### src/rtl/fft_ctrl_pkg.sv
// Shared definitions for the FFT frame controller: FSM encoding, config-word layout
// and the frame-length clamp.
package fft_ctrl_pkg;

    typedef enum logic [1:0] {
        ST_CFG  = 2'd0,
        ST_WAIT = 2'd1,
        ST_RUN  = 2'd2
    } ctrl_state_t;

    localparam int unsigned CFG_W        = 16;
    localparam int unsigned MIN_LOG2     = 3;
    localparam int unsigned CFG_NFFT_LSB = 0;
    localparam int unsigned CFG_NFFT_W   = 4;
    localparam int unsigned CFG_DIR_BIT  = 8;

    function automatic logic [3:0] clamp_log2(input logic [3:0] req, input logic [3:0] max_log2);
        if (req < 4'(MIN_LOG2))
            return 4'(MIN_LOG2);
        if (req > max_log2)
            return max_log2;
        return req;
    endfunction

    function automatic logic [CFG_W-1:0] pack_cfg(input logic [3:0] nfft, input logic fwd_inv);
        logic [CFG_W-1:0] w;
        w = '0;
        w[CFG_NFFT_LSB +: CFG_NFFT_W] = nfft;
        w[CFG_DIR_BIT] = fwd_inv;
        return w;
    endfunction

endpackage

### src/rtl/fft_frame_counter.sv
// Sample counter for one FFT frame: counts accepted samples and flags the last one
// of a 2^nfft_log2 frame.
module fft_frame_counter #(
    parameter int unsigned MAX_LOG2 = 10
) (
    input  logic       clk,
    input  logic       rst,
    input  logic       clear,
    input  logic       advance,
    input  logic [3:0] nfft_log2,
    output logic       tlast
);

    localparam logic [MAX_LOG2:0] ONE = (MAX_LOG2+1)'(1);

    logic [MAX_LOG2-1:0] count;
    logic [MAX_LOG2:0]   last_idx;

    always_comb begin
        last_idx = (ONE << nfft_log2) - ONE;
        tlast    = ({1'b0, count} == last_idx);
    end

    // Wrapping to zero on the last sample keeps TLAST low while the FSM idles.
    always_ff @(posedge clk) begin
        if (rst || clear)
            count <= '0;
        else if (advance) begin
            if (tlast)
                count <= '0;
            else
                count <= count + MAX_LOG2'(1);
        end
    end

endmodule

### src/rtl/fft_frame_ctrl.sv
// FFT frame controller: issues the FFT config word, gates upstream samples into
// whole frames with generated TLAST. Optional macro: FFT_CTRL_EVENT_EN (FFT event flag).
module fft_frame_ctrl
    import fft_ctrl_pkg::*;
#(
    parameter int unsigned DATA_W   = 32,
    parameter int unsigned MAX_LOG2 = 10
) (
    input  logic              I_CLOCK,
    input  logic              I_RESET,
    input  logic              I_ENABLE,
    input  logic [3:0]        I_NFFT_LOG2,
    input  logic              I_FWD_INV,
    input  logic              S_I_DATA_VALID,
    output logic              S_O_DATA_READY,
    input  logic [DATA_W-1:0] S_I_DATA,
    input  logic              S_I_DATA_TLAST,
    output logic              F_O_DATA_VALID,
    input  logic              F_I_DATA_READY,
    output logic [DATA_W-1:0] F_O_DATA,
    output logic              F_O_DATA_TLAST,
    output logic              F_O_CFG_VALID,
    input  logic              F_I_CFG_READY,
    output logic [CFG_W-1:0]  F_O_CFG_DATA,
    output logic [15:0]       O_FRAME_CNT,
    output logic              O_ERR_TLAST,
`ifdef FFT_CTRL_EVENT_EN
    input  logic              F_I_EV_TLAST_UNEXPECTED,
    input  logic              F_I_EV_TLAST_MISSING,
    output logic              O_ERR_FFT,
`endif
    output logic              O_BUSY
);

    localparam logic [3:0] MAX_L = 4'(MAX_LOG2);

    ctrl_state_t state, next_state;
    logic [3:0]  nfft_l;
    logic        fwd_inv_l;
    logic        cfg_pending;
    logic [3:0]  req_nfft;
    logic        cfg_changed;
    logic        cfg_hs;
    logic        data_hs;
    logic        last_hs;
    logic        load_cfg;
    logic        cnt_clear;
    logic        tlast;

    always_ff @(posedge I_CLOCK) begin
        if (I_RESET)
            state <= ST_CFG;
        else
            state <= next_state;
    end

    always_comb begin
        req_nfft    = clamp_log2(I_NFFT_LOG2, MAX_L);
        cfg_changed = (req_nfft != nfft_l) || (I_FWD_INV != fwd_inv_l);
        next_state  = state;
        case (state)
            ST_CFG:  if (cfg_hs) next_state = ST_WAIT;
            ST_WAIT: begin
                if (cfg_changed)
                    next_state = ST_CFG;
                else if (I_ENABLE)
                    next_state = ST_RUN;
            end
            ST_RUN:  if (last_hs) next_state = ST_WAIT;
            default: next_state = ST_CFG;
        endcase
    end

    // Handshakes are masked during the reset cycle so an abandoned frame moves no data.
    always_comb begin
        O_BUSY         = (state == ST_RUN);
        F_O_DATA       = S_I_DATA;
        F_O_DATA_TLAST = tlast;
        F_O_DATA_VALID = O_BUSY && !I_RESET && S_I_DATA_VALID;
        S_O_DATA_READY = O_BUSY && !I_RESET && F_I_DATA_READY;
        F_O_CFG_VALID  = (state == ST_CFG) && cfg_pending && !I_RESET;
        F_O_CFG_DATA   = pack_cfg(nfft_l, fwd_inv_l);
        cfg_hs         = F_O_CFG_VALID && F_I_CFG_READY;
        data_hs        = F_O_DATA_VALID && F_I_DATA_READY;
        last_hs        = data_hs && tlast;
        cnt_clear      = (state == ST_WAIT) && (next_state == ST_RUN);
        // After reset the CFG state spends one cycle capturing the request before offering it.
        load_cfg       = ((state == ST_CFG) && !cfg_pending) ||
                         ((state == ST_WAIT) && (next_state == ST_CFG));
    end

    always_ff @(posedge I_CLOCK) begin
        if (I_RESET) begin
            cfg_pending <= 1'b0;
            nfft_l      <= 4'(MIN_LOG2);
            fwd_inv_l   <= 1'b0;
            O_FRAME_CNT <= '0;
            O_ERR_TLAST <= 1'b0;
        end else begin
            if (load_cfg) begin
                nfft_l      <= req_nfft;
                fwd_inv_l   <= I_FWD_INV;
                cfg_pending <= 1'b1;
            end else if (cfg_hs) begin
                cfg_pending <= 1'b0;
            end
            if (last_hs)
                O_FRAME_CNT <= O_FRAME_CNT + 16'd1;
            if (data_hs && (S_I_DATA_TLAST != tlast))
                O_ERR_TLAST <= 1'b1;
        end
    end

`ifdef FFT_CTRL_EVENT_EN
    always_ff @(posedge I_CLOCK) begin
        if (I_RESET)
            O_ERR_FFT <= 1'b0;
        else if (F_I_EV_TLAST_UNEXPECTED || F_I_EV_TLAST_MISSING)
            O_ERR_FFT <= 1'b1;
    end
`endif

    fft_frame_counter #(
        .MAX_LOG2(MAX_LOG2)
    ) u_counter (
        .clk       (I_CLOCK),
        .rst       (I_RESET),
        .clear     (cnt_clear),
        .advance   (data_hs),
        .nfft_log2 (nfft_l),
        .tlast     (tlast)
    );

endmodule

### config.mk
export PLATFORM = ihp-sg13g2
export DESIGN_NAME = fft_frame_ctrl
export DESIGN_NICKNAME = d
export VERILOG_FILES = /design/src/rtl/fft_ctrl_pkg.sv /design/src/rtl/fft_frame_counter.sv /design/src/rtl/fft_frame_ctrl.sv
export SDC_FILE = /design/constraint.sdc
export NUM_CORES = 1
export LEC_CHECK = 0
export BUFFER_PORTS_ARGS = -buffer_cell sg13g2_buf_1
export CAP_MARGIN = 20
export CORE_UTILIZATION = 50
export DETAILED_ROUTE_END_ITERATION = 10
export PLACE_DENSITY_LB_ADDON = 0.12
export SETUP_SLACK_MARGIN = 0.1
export SYNTH_ARGS = -nofsm -noshare
export SYNTH_HDL_FRONTEND = slang
export SYNTH_HIERARCHICAL = 1
export SYNTH_SLANG_ARGS = --single-unit
### constraint.sdc
create_clock -name I_CLOCK -period 2.49 [get_ports I_CLOCK]
set_clock_uncertainty 0.1 [all_clocks]
set_input_delay 0.3735 -clock I_CLOCK [delete_from_list [all_inputs] [get_ports I_CLOCK]]
set_output_delay 0.3735 -clock I_CLOCK [all_outputs]
set_load 0.005 [all_outputs]
### Word level (Yosys, flattened, before mapping)

Index checks and enable logic that the tools add are counted.

| cells by class | value |
|---|---|
| muxes and demuxes | 15 |
| add/subtract/negate cells | 3 |
| $lt $le $gt $ge | 2 |
| shifts and indexed selects | 1 |
| reduce and logical (&&, ||, !) cells | 20 |
| eq/ne operators | 7 |

Operator list:

| cell | count |
|---|---|
| 16-bit by 1-bit adder with 16-bit output (second input constant) | 1 |
| 4-bit 2-to-1 mux | 4 |
| 1-bit logical AND | 12 |
| 10-bit by 11-bit == test with 1-bit output | 1 |
| 1-bit by 4-bit left shift with 11-bit output (first input constant) | 1 |
| 11-bit by 1-bit subtractor with 11-bit output (second input constant) | 1 |
| 10-bit by 1-bit adder with 10-bit output (second input constant) | 1 |
| 10-bit 2-to-1 mux | 1 |
| 2-bit 2-to-1 mux | 4 |
| 2-bit case mux with 3 select lines | 1 |
| 1-bit 2-to-1 mux | 5 |
| 2-bit == test (second input constant) | 2 |
| 4-bit greater-than comparator (second input constant) | 1 |
| 2-bit logical NOT | 2 |
| 4-bit by 2-bit < comparator with 1-bit output (second input constant) | 1 |
| 4-bit inequality test | 1 |
| 1-bit logical OR | 3 |
| 2-bit by 1-bit == test with 1-bit output (second input constant) | 1 |
| 1-bit logical NOT | 2 |
| 1-bit inequality test | 2 |
| 2-bit nonzero test | 1 |

| storage, ports and cells | value |
|---|---|
| input port bits | 44 |
| logic and storage cells | 55 |
| output and inout bits | 70 |
| flip-flop bits (word level) | 35 |

### Depth between registers and ports, before layout

Gate-level depths: netlist of the first run.

| logic depth | value |
|---|---|
| depth after elaboration | 13 |
| gate-level depth with buffers | 14 |
| depth with buffers taken out | 10 |

### By module

The synthesis of the first run kept the hierarchy.

By module, submodules not included:

| module | area an instance (sq um) | seq. area each (sq um) | instances | cells an instance |
|---|---|---|---|---|
| fft_frame_ctrl | 2806.8 | 1224.7 | 1 | 199 |
| fft_frame_counter | 1478.6 | 489.9 | 1 | 104 |

### Least setup slack after synthesis of the first run

Ideal clock, no wire load.

| timing path | value |
|---|---|
| kind | flip-flop to flip-flop |
| from | register nfft_l[2] |
| to | register O_FRAME_CNT[15] |
| data arrival time | 1.750 ns |
| buffers on the path | 3 |
| required time | 2.266 ns |
| setup slack | 0.516 ns |
| period minus slack after synthesis | 1.974 ns |
| stages on the path, launching flop included | 14 |
| library setup time | 0.124 ns |
| path through | dfrbpq_1 > buf_16 > nor2_2 > a21o_1 > nand4_1 > nor3_2 > buf_4 > and2_1 > and4_1 > buf_8 > nand4_1 > nor3_1 > xnor2_1 > nor2_1 |

| between the ends | value |
|---|---|
| word-level cells in the longest chain between the ends | 4 |

RTL lines:

| item | RTL line | source |
|---|---|---|
| start, declared | fft_frame_ctrl.sv:38 | `logic [3:0] nfft_l;` |
| start signal, assigned | fft_frame_ctrl.sv:95 | `nfft_l <= 4'(MIN_LOG2);` |
| start signal, assigned | fft_frame_ctrl.sv:101 | `nfft_l <= req_nfft;` |
| 1-bit by 4-bit left shift with 11-bit output | fft_frame_counter.sv:20 | `last_idx = (ONE << nfft_log2) - ONE;` |
| 11-bit by 1-bit subtractor with 11-bit output | fft_frame_counter.sv:20 |  |
| 10-bit by 11-bit == test with 1-bit output | fft_frame_counter.sv:21 | `tlast = ({1'b0, count} == last_idx);` |
| via F_O_DATA_TLAST | fft_frame_ctrl.sv:21 | `output logic F_O_DATA_TLAST,` |
| 1-bit logical AND | fft_frame_ctrl.sv:85 | `last_hs = data_hs && tlast;` |
| end signal, assigned | fft_frame_ctrl.sv:108 | `O_FRAME_CNT <= O_FRAME_CNT + 16'd1;` |
| end, declared | fft_frame_ctrl.sv:25 | `output logic [15:0] O_FRAME_CNT,` |

The timed path passes the listed nets, and every way through them passes these cells.
A chain may end at the register's enable or synchronous reset.

### Final worst setup path of the first run

| timing path | value |
|---|---|
| from | register nfft_l[1] |
| to | register O_FRAME_CNT[15] |

| between the ends | value |
|---|---|
| word-level cells in the longest chain between the ends | 4 |

RTL lines:

| item | RTL line |
|---|---|
| 1-bit by 4-bit left shift with 11-bit output | fft_frame_counter.sv:20 |
| 11-bit by 1-bit subtractor with 11-bit output | fft_frame_counter.sv:20 |
| 10-bit by 11-bit == test with 1-bit output | fft_frame_counter.sv:21 |
| 1-bit logical AND | fft_frame_ctrl.sv:85 |

No other way between the ends.

==> results of run 1 <==
-- routing by layer --
metal	wire length (um)	track usage [%]	vias up
Metal2	3935	16.90	867
Metal3	3202	10.10	34
Metal1	-	-	1059
Metal5	0	0	-
Metal4	223	0.08834	0
-- stage by stage --
step	power (mW)	setup slack [ps]	hold WS, ps	utilization (%)
2_1_floorplan	0.8576	516.1	169.3	-
3_3_place_gp	0.8570	443.6	193.2	53.54
3_5_place_dp	0.8584	349.0	207.1	53.54
4_1_cts	1.136	345.8	219.2	55.43
5_1_grt	1.177	154.4	229.0	55.43
6_report	1.126	330.7	209.9	55.43
-- cells in the final DEF (no fill, tap or decap), drive strengths merged --
master,n
a21oi,22
tielo,11
xnor2,12
xor2,10
a221oi,4
nand4,3
dfrbpq,35
nand2b,8
tiehi,35
and2,10
nand3b,3
and4,2
nor2b,8
a22oi,6
or2,2
and3,6
o21ai,17
nand3,18
nor2,24
a21o,2
buf,60
nor4,3
nand2,21
mux2,2
nor3,11
or3,2
inv,21
-- path summary, 6_finish.rpt --
kind               start         endpoint  slack [ps]  cells after the start
max reg2reg    nfft_l[1]  O_FRAME_CNT[15]         330                     11
max            nfft_l[1]  O_FRAME_CNT[15]         330                     11
min          O_ERR_TLAST      O_ERR_TLAST         210                      2
min reg2reg  O_ERR_TLAST      O_ERR_TLAST         210                      2
-- report_power, final --
part | switching [mW] | internal [mW]
clock | 0.136 | 0.138
combinational | 0.0504 | 0.0303
sequential | 0.00527 | 0.765
-- cell type report --
| class | instances | area [sq um] | area share [%] |
|---|---|---|---|
| inverters | 16 | 87.09 | 1.879 |
| clock buffers | 9 | 130.6 | 2.819 |
| flip-flops and latches | 35 | 1715 | 37.00 |
| multi-input cells | 196 | 1967 | 42.44 |
| repair buffers | 51 | 373.8 | 8.066 |
| clock inverters | 5 | 27.22 | 0.5873 |
| tie cells | 46 | 333.8 | 7.204 |
-- sequential cells by signal, indices dropped and copies added, names as in the netlist --
name	flops
O_FRAME_CNT	16
u_counter/count	10
nfft_l	4
state	2
O_ERR_TLAST	1
cfg_pending	1
fwd_inv_l	1
-- cells by family after synthesis --
logic type      Yosys count  synth area share (%)
compound gates           51                 11.85
xor+xnor                 22                 7.452
buf+inv                  69                 13.59
flops                    35                 40.01
mux                       2                0.8468
other cells               3                0.5081
simple gates            121                 25.74
-- worst max-delay path, delay by kind of cell, from the launching register on --
kind	cells	cell delay, ps
xor+xnor	1	120
compound gates	1	110
flops	1	220
simple gates	8	1320
buf+inv	1	180
==> results.py, run 1 <==
metrics = {
    "synthesis": {
        "ys.warnings.count": 4,
        "synth.avg_cell_area_sq_um": 14.14,
        "synth_common_cells": "46 x buf_1, 35 x dfrbpq_1, 22 x nor2_1, 21 x a21oi_1, 21 x nand2_1",
        "yosysTopAreaCell": "dfrbpq_1",
        "synth_ff_type": "dfrbpq_1",
        "synth_top_area_share_pct": 40.01,
        "syn_inst": 303,
        "syn_area_sq_um": 4286,
        "synth.most_common_cell": "buf_1",
        "yosysUniqueCellTypes": 35,
        "synthTopCellsByArea": "dfrbpq_1 40%, buf_1 7.8%, a21oi_1 4.4%, xnor2_1 4.1%, nand3_1 3.8%",
        "yosysSeqAreaShare_pct": 40.01,
        "ys_ff_latch": 35,
    },
    "clock_network": {
        "cts-resized-gates": 0,
        "holdBufCountCts": 0,
        "cts_tree": "done",
        "htreeDepth": 3,
        "cts_buffers": 9,
        "cts.sinks": 35,
        "clk_pin_slew_ps": 40,
        "cts_root_buffer": "buf_4",
        "clockBufferDepth": 2,
        "insertion_delay_ps": 220,
        "postCtsSetupRepairBufs": 0,
    },
    "timing": {
        "finalMaxSlewViolations": 0,
        "period_share_pct": 86.72,
        "drv_fanout": 0,
        "maxSlewHeadroom_pct": 88.53,
        "fmax_mhz": 463.1,
        "worst_pin_slew_ps": 287.5,
        "setup-violations-final": 0,
        "rsz0062_at_grt": "no",
        "hold_violations": 0,
        "min_period_ps": 2159,
        "tns_ps": 0,
    },
    "layout": {
        "stdcell_count": 358,
        "diodes": 0,
        "layout-drive-gt1-share_pct": 4.749,
        "fin_nets": 399,
        "area_delta_synth_final_pct": 8.129,
        "nFillCells": 518,
        "finalInstanceArea_sq_um": 4634,
    },
    "placed_design": {
        "dpl.cell_count": 344,
        "dp_hpwl_um": 5925,
        "place_area_sq_um": 4476,
        "finalWeightedCongestion": 0.4982,
        "io_buffers": 38,
    },
    "setup_path": {
        "crit_type": "flop to flop",
        "cp.required_ps": 2490,
        "path_cells": "buf_1 -> nand2b_1 -> o21ai_1 -> nand4_1 -> nor3_2 -> and2_1 -> and4_1 -> nand4_1 -> nor3_1 -> xnor2_1 -> nor2_1",
        "crit_top_cell": "nand4_1",
        "crit_path_end_kind": "flop",
        "crit_fanout": 8,
        "startpoint_type": "flop",
        "cpMaxStageDelayCell": "nand4_1",
        "cpPeakStageDelay_ps": 300,
        "arrival_ps": 2160,
    },
    "grt": {
        "grt_max_degree": 9,
        "grt_antenna_before_repair": 0,
        "track_usage_pct": 6.569,
        "grt.overflow.total": 0,
        "grt_first_pass_wirelength_um": 11940,
        "grt_pass1_vias": 2025,
    },
    "run": {
        "drv_cap": 0,
    },
    "pwr": {
        "irDropWorstVdd_uv": 3140,
        "leakage_nw": 240.0,
        "powerDensity_nw_per_um2": 242.9,
    },
    "drt": {
        "first_pass_iters": 4,
        "wl_per_cell_um": 20.56,
        "vias_per_cell": 5.475,
        "first_iter_violations": 95,
        "vias": 1960,
        "post-route-drc-count": 0,
        "drt_wl_total_um": 7361,
        "postRouteAntennaNets": 0,
    },
    "outcome": {
        "status": "finished, final reports clean",
    },
    "floorplan": {
        "fp.coreArea_sq_um": 8361,
        "start_util_pct": 51.26,
        "die_area_sq_um": 16280,
        "io_pins": 114,
        "die_y_um": 127.6,
        "die_w_um": 127.6,
        "taps": 0,
        "num_rows": 24,
    },
    "hold_path": {
        "min_path_type": "flop to flop",
    },
}
Power figures use the tool's default switching activity.
==> run 2, diff against run 1 <==
--- a/config.mk
+++ b/config.mk
@@ -5,10 +5,10 @@
 export SDC_FILE = /design/constraint.sdc
 export NUM_CORES = 1
 export LEC_CHECK = 0
-export BUFFER_PORTS_ARGS = -buffer_cell sg13g2_buf_1
 export CAP_MARGIN = 20
-export CORE_UTILIZATION = 50
+export CORE_UTILIZATION = 60
 export DETAILED_ROUTE_END_ITERATION = 10
+export DONT_BUFFER_PORTS = 1
 export PLACE_DENSITY_LB_ADDON = 0.12
 export SETUP_SLACK_MARGIN = 0.1
 export SYNTH_ARGS = -nofsm -noshare
==> results.py, run 2 (synthesized netlist as in run 1, its figures left out) <==
metrics = {
    "outcome": {
        "status": "finished, final reports clean",
    },
    "setup_path": {
        "worstRegToRegCells": 11,
        "cpMaxStageDelayCell": "nand4_1",
        "cp.required_ps": 2500,
        "arrival_ps": 2170,
        "crit_top_cell": "nand4_1",
        "r2r_end": "O_FRAME_CNT[15]",
        "startpoint_type": "flop",
        "crit_type": "flop to flop",
        "cpPeakStageDelay_ps": 280,
        "crit_fanout": 7,
        "path_cells": "buf_1 -> nand2b_1 -> o21ai_1 -> nand4_1 -> nor3_2 -> and2_1 -> and4_1 -> nand4_1 -> nor3_1 -> xnor2_1 -> nor2_1",
        "reg2reg_from": "nfft_l[2]",
        "rrSetupSlack_ps": 330,
        "crit_path_end_kind": "flop",
    },
    "drt": {
        "wl_metal2_um": 3676,
        "wl_per_cell_um": 21.56,
        "route.metal4.wl_um": 160,
        "dr_wl_metal3_um": 2999,
        "vias": 1853,
        "postRouteAntennaNets": 0,
        "drt_wl_total_um": 6836,
        "post-route-drc-count": 0,
        "first_iter_violations": 61,
        "first_pass_iters": 4,
        "vias_per_cell": 5.845,
    },
    "clock_network": {
        "cts_tree": "done",
        "cts_root_buffer": "buf_4",
        "clockBufferDepth": 2,
        "insertion_delay_ps": 220,
        "postCtsSetupRepairBufs": 0,
        "clk_pin_slew_ps": 40,
        "cts.sinks": 35,
        "holdBufCountCts": 0,
        "cts_buffers": 9,
        "htreeDepth": 3,
        "cts-resized-gates": 0,
    },
    "timing": {
        "whs_ps": 99.01,
        "min_period_ps": 2159,
        "tns_ps": 0,
        "period_share_pct": 86.69,
        "fmax_mhz": 463.3,
        "setup-violations-final": 0,
        "worst_pin_slew_ps": 312.3,
        "finalMaxSlewViolations": 0,
        "drv_fanout": 0,
        "hold_violations": 0,
        "rsz0062_at_grt": "no",
        "maxSlewHeadroom_pct": 87.54,
    },
    "grt": {
        "grt_first_pass_wirelength_um": 11340,
        "grt.overflow.total": 0,
        "grt_antenna_before_repair": 0,
        "grt_max_degree": 23,
        "grt_pass1_vias": 1873,
        "track_usage_pct": 7.090,
    },
    "placed_design": {
        "dp_hpwl_um": 5350,
        "io_buffers": 0,
        "finalWeightedCongestion": 0.4825,
    },
    "layout": {
        "seqCellArea_sq_um": 1715,
        "multiInputGateArea_sq_um": 1967,
        "fin_nets": 358,
        "largest_register_ffs": 16,
        "area_delta_synth_final_pct": 1.143,
        "diodes": 0,
        "layout_common_cells": "35 x dfrbpq_1, 35 x tiehi, 22 x nor2_1",
        "layout-drive-gt1-share_pct": 5.047,
        "reg_top3": "O_FRAME_CNT (16), u_counter/count (10), nfft_l (4)",
        "top_register": "O_FRAME_CNT",
        "nFillCells": 356,
    },
    "run": {
        "drv_cap": 0,
    },
    "floorplan": {
        "die_w_um": 119.5,
        "die_y_um": 119.5,
        "io_pins": 114,
        "start_util_pct": 64.27,
        "die_area_sq_um": 14280,
        "num_rows": 21,
        "taps": 0,
        "fp.coreArea_sq_um": 6668,
    },
    "pwr": {
        "irDropWorstVdd_uv": 4656,
        "leakage_nw": 159.7,
        "powerDensity_nw_per_um2": 255.0,
    },
    "hold_path": {
        "min_from": "I_RESET",
        "hold_depth": 1,
        "min_to": "fwd_inv_l",
        "min_path_type": "input port to flop",
    },
}
-- run 2: cell types whose count changed in the layout (fill, tap and decap cells not counted) --
cell | previous run | this run
buf_1 | 49 | 9
buf_2 | 2 | 1
-- run 2: worst max-delay path by stage --
stage                          from              end  slack, ps
after floorplan           nfft_l[2]  O_FRAME_CNT[15]        520
final                     nfft_l[2]  O_FRAME_CNT[15]        330
after detailed placement  nfft_l[2]  O_FRAME_CNT[15]        330
after CTS                 nfft_l[2]  O_FRAME_CNT[15]        310
after global routing      nfft_l[2]   O_FRAME_CNT[9]        120
after global placement    nfft_l[2]  O_FRAME_CNT[15]        390
-- run 2: per-stage QoR --
| step | cells | util (%) | instance area, sq um | setup slack, ps | total power, mW |
|---|---|---|---|---|---|
| after CTS | 317 | 65.01 | 4335 | 314.6 | 1.115 |
| after global routing | 317 | 65.01 | 4335 | 117.0 | 1.149 |
| after floorplan | 346 | - | 4598 | 516.1 | 0.8576 |
| final | 317 | 65.01 | 4335 | 331.5 | 1.105 |
| after global placement | 303 | 62.64 | 4177 | 391.7 | 0.8439 |
| after detailed placement | 303 | 62.64 | 4177 | 325.3 | 0.8445 |
-- run 2: power by group --
group	internal, mW	total [mW]	switching, mW
logic	0.0252	0.0663	0.0410
registers	0.765	0.772	0.00682
clock network	0.138	0.267	0.129
-- run 2: final cells by class --
| cell class | count | area share, % |
|---|---|---|
| multi-input cells | 196 | 45.37 |
| flip-flops and latches | 35 | 39.56 |
| tie cells | 46 | 7.702 |
| clock buffers | 9 | 3.014 |
| inverters | 16 | 2.009 |
| repair buffers | 10 | 1.716 |
| clock inverters | 5 | 0.6279 |
-- run 2: worst max-delay path: cells and delay by family, from the launching register on --
family | cells | cell delay, ps
AND/OR/NAND/NOR | 8 | 1360
flip-flops | 1 | 250
XOR/XNOR | 1 | 120
AO/OA/AOI/OAI | 1 | 100
buffers and inverters | 1 | 130
-- run 2: per-layer routing --
layer / part of all wire [%] / GRT usage, % / up-vias
Metal1: - / - / 987
Metal2: 54 / 17.91 / 827
Metal3: 44 / 11.04 / 39
Metal4: 2.3 / 0.2663 / 0
Metal5: 0 / 0 / -
==> run 3, diff against run 2 <==
--- a/config.mk
+++ b/config.mk
@@ -5,6 +5,7 @@
 export SDC_FILE = /design/constraint.sdc
 export NUM_CORES = 1
 export LEC_CHECK = 0
+export ABC_AREA = 1
 export CAP_MARGIN = 20
 export CORE_UTILIZATION = 60
 export DETAILED_ROUTE_END_ITERATION = 10
==> results.py, run 3 <==
metrics = {
    "outcome": {
        "status": "finished, final reports clean",
    },
    "run": {
        "drv_cap": 0,
    },
    "grt": {
        "grt_max_degree": 22,
        "track_usage_pct": 7.573,
        "grt.overflow.total": 0,
        "grt_first_pass_wirelength_um": 11890,
        "grt_antenna_before_repair": 0,
        "grt_pass1_vias": 1939,
    },
    "floorplan": {
        "die_w_um": 118.0,
        "num_rows": 21,
        "die_area_sq_um": 13930,
        "fp.coreArea_sq_um": 6554,
        "io_pins": 114,
        "start_util_pct": 63.10,
        "taps": 0,
        "die_y_um": 118.0,
    },
    "layout": {
        "layout-drive-gt1-share_pct": 7.289,
        "top_register": "O_FRAME_CNT",
        "reg_top3": "O_FRAME_CNT (16), u_counter/count (10), nfft_l (4)",
        "finalInstanceArea_sq_um": 4306,
        "area_delta_synth_final_pct": 4.125,
        "diodes": 0,
        "layout_common_cells": "51 x nand2_1, 42 x nor2_1, 41 x inv_1",
        "final_common_cell": "nand2_1",
        "fin_nets": 384,
        "largest_register_ffs": 16,
    },
    "synthesis": {
        "synth_top_area_share_pct": 41.47,
        "synth.most_common_cell": "nand2_1",
        "yosysUniqueCellTypes": 28,
        "yosysSeqAreaShare_pct": 41.47,
        "syn_inst": 328,
        "ys_ff_latch": 35,
        "synth_common_cells": "51 x nand2_1, 45 x buf_1, 42 x nor2_1, 36 x inv_1, 35 x dfrbpq_1",
        "yosysTopAreaCell": "dfrbpq_1",
        "synthTopCellsByArea": "dfrbpq_1 41%, nand2_1 9.0%, buf_1 7.9%, nor2_1 7.4%, nand3_1 5.5%",
        "syn_area_sq_um": 4135,
        "synth_ff_type": "dfrbpq_1",
        "synth.avg_cell_area_sq_um": 12.61,
        "ys.warnings.count": 4,
    },
    "placed_design": {
        "dp_hpwl_um": 5866,
        "finalWeightedCongestion": 0.4885,
        "io_buffers": 0,
        "place_area_sq_um": 4133,
    },
    "timing": {
        "tns_ps": 0,
        "worst_pin_slew_ps": 283.7,
        "finalMaxSlewViolations": 0,
        "maxSlewHeadroom_pct": 88.68,
        "period_share_pct": 89.10,
        "fmax_mhz": 450.7,
        "setup-violations-final": 0,
        "drv_fanout": 0,
        "min_period_ps": 2219,
        "hold_violations": 0,
        "rsz0062_at_grt": "no",
    },
    "setup_path": {
        "rrSetupSlack_ps": 270,
        "crit_top_cell": "nor2_2",
        "crit_fanout": 5,
        "cpMaxStageDelayCell": "dfrbpq_1",
        "crit_path_end_kind": "flop",
        "cpPeakStageDelay_ps": 240,
        "crit_type": "flop to flop",
        "worstRegToRegCells": 16,
        "r2r_end": "O_FRAME_CNT[14]",
        "startpoint_type": "flop",
        "cp.required_ps": 2500,
        "reg2reg_from": "nfft_l[3]",
        "endpoint": "O_FRAME_CNT[14]",
        "crit_start": "nfft_l[3]",
        "path_cells": "buf_1 -> inv_1 -> a21oi_1 -> xnor2_1 -> nand2_1 -> nor2_1 -> and2_1 -> nand4_1 -> buf_4 -> nor3_2 -> nand3_1 -> nor3_2 -> inv_2 -> nor2_2 -> nor2_2 -> nor2_2",
        "arrival_ps": 2230,
    },
    "pwr": {
        "pwr-share-seq_pct": 68.8,
        "irDropWorstVdd_uv": 2334,
        "powerDensity_nw_per_um2": 262.5,
        "pwr-share-clk_pct": 24.2,
        "leakage_nw": 151.8,
        "internal-power_mw": 0.9351,
        "p_sw_share_pct": 17.25,
        "comb_power_share_pct": 7.0,
        "p_sw_mw": 0.1950,
    },
    "clock_network": {
        "clk_pin_slew_ps": 40,
        "insertion_delay_ps": 220,
        "cts.sinks": 35,
        "postCtsSetupRepairBufs": 0,
        "cts_buffers": 9,
        "cts-resized-gates": 0,
        "cts_tree": "done",
        "holdBufCountCts": 0,
        "clockBufferDepth": 2,
        "cts_root_buffer": "buf_4",
        "htreeDepth": 3,
    },
    "drt": {
        "drt_wl_total_um": 7164,
        "post-route-drc-count": 0,
        "dr_wl_metal3_um": 3300,
        "postRouteAntennaNets": 0,
        "wl_metal2_um": 3740,
        "first_pass_iters": 4,
        "vias": 1827,
        "route.metal4.wl_um": 122,
        "first_iter_violations": 66,
        "wl_per_cell_um": 20.89,
        "vias_per_cell": 5.327,
    },
    "hold_path": {
        "min_path_type": "input port to flop",
        "hold_depth": 1,
    },
}
==> run 3: cell types whose count changed after synthesis, moves of 7 or more <==
cell     change
nand3_1      +7
nand2_1     +30
o21ai_1     -14
inv_1       +20
nor2_1      +20
a21oi_1     -11
nor2b_1     +10
==> run 3: layout make-up <==
class | instances | area (sq um)
Inverter | 39 | 232.2
Clock inverter | 5 | 27.22
Clock buffer | 9 | 130.6
Sequential cell | 35 | 1715
Fill cell | 358 | 2248
Timing Repair Buffer | 4 | 36.29
Multi-Input combinational cell | 205 | 1831
Tie cell | 46 | 333.8
==> run 3: stage by stage <==
| stage | utilization (%) | hold slack (ps) | cells | worst slack, ps | power (mW) |
|---|---|---|---|---|---|
| final | 65.70 | 101.6 | 343 | 271.5 | 1.130 |
| after global routing | 65.70 | 97.52 | 343 | 91.03 | 1.177 |
| after CTS | 65.48 | 109.0 | 342 | 265.5 | 1.138 |
| after detailed placement | 63.07 | 194.1 | 328 | 286.0 | 0.8635 |
| after global placement | 63.07 | 189.1 | 328 | 326.3 | 0.8625 |
| after floorplan | - | 169.3 | 371 | 664.6 | 0.8661 |
==> run 3: worst min-delay path by stage <==
| stage | start | end |
|---|---|---|
| floorplan | O_ERR_TLAST | O_ERR_TLAST |
| global placement | cfg_pending | cfg_pending |
| detailed placement | cfg_pending | cfg_pending |
| CTS | I_RESET | cfg_pending |
| global route | I_RESET | state[0] |
| finish | I_RESET | state[0] |
==> run 3: cells by family (layout without fill, tap and decap cells) <==
kind of cell,Yosys count,after routing,synth area share (%)
AND/OR/NAND/NOR,180,180,37.21
buffers and inverters,85,57,13.73
flip-flops,35,35,41.47
AO/OA/AOI/OAI,13,13,2.852
XOR/XNOR,12,12,4.212
other,3,46,0.5265
==> run 3: power by group through the flow <==
stage / combinational (mW) / clock [mW] / sequential [mW]
floorplan: 0.0808 / 0 / 0.785
global placement: 0.0755 / 0 / 0.787
detailed placement: 0.0763 / 0 / 0.787
CTS: 0.0766 / 0.283 / 0.778
global route: 0.0920 / 0.306 / 0.779
finish: 0.0786 / 0.274 / 0.778
==> run 3: metal layers <==
metal / global-route usage, % / vias to the layer above / part of all wire, %
Metal1: - / 996 / -
Metal2: 18.69 / 804 / 52
Metal3: 12.19 / 27 / 46
Metal4: 0.2392 / 0 / 1.7
Metal5: 0 / - / 0
==> run 3: critical path, delay by kind of cell (launching register included) <==
family / cells / cell delay, ps
AOI/OAI and AO/OA: 1 / 90
xor gates and xnor gates: 1 / 100
buffers and inverters: 4 / 410
DFF: 1 / 240
and+or+nand+nor: 10 / 1150
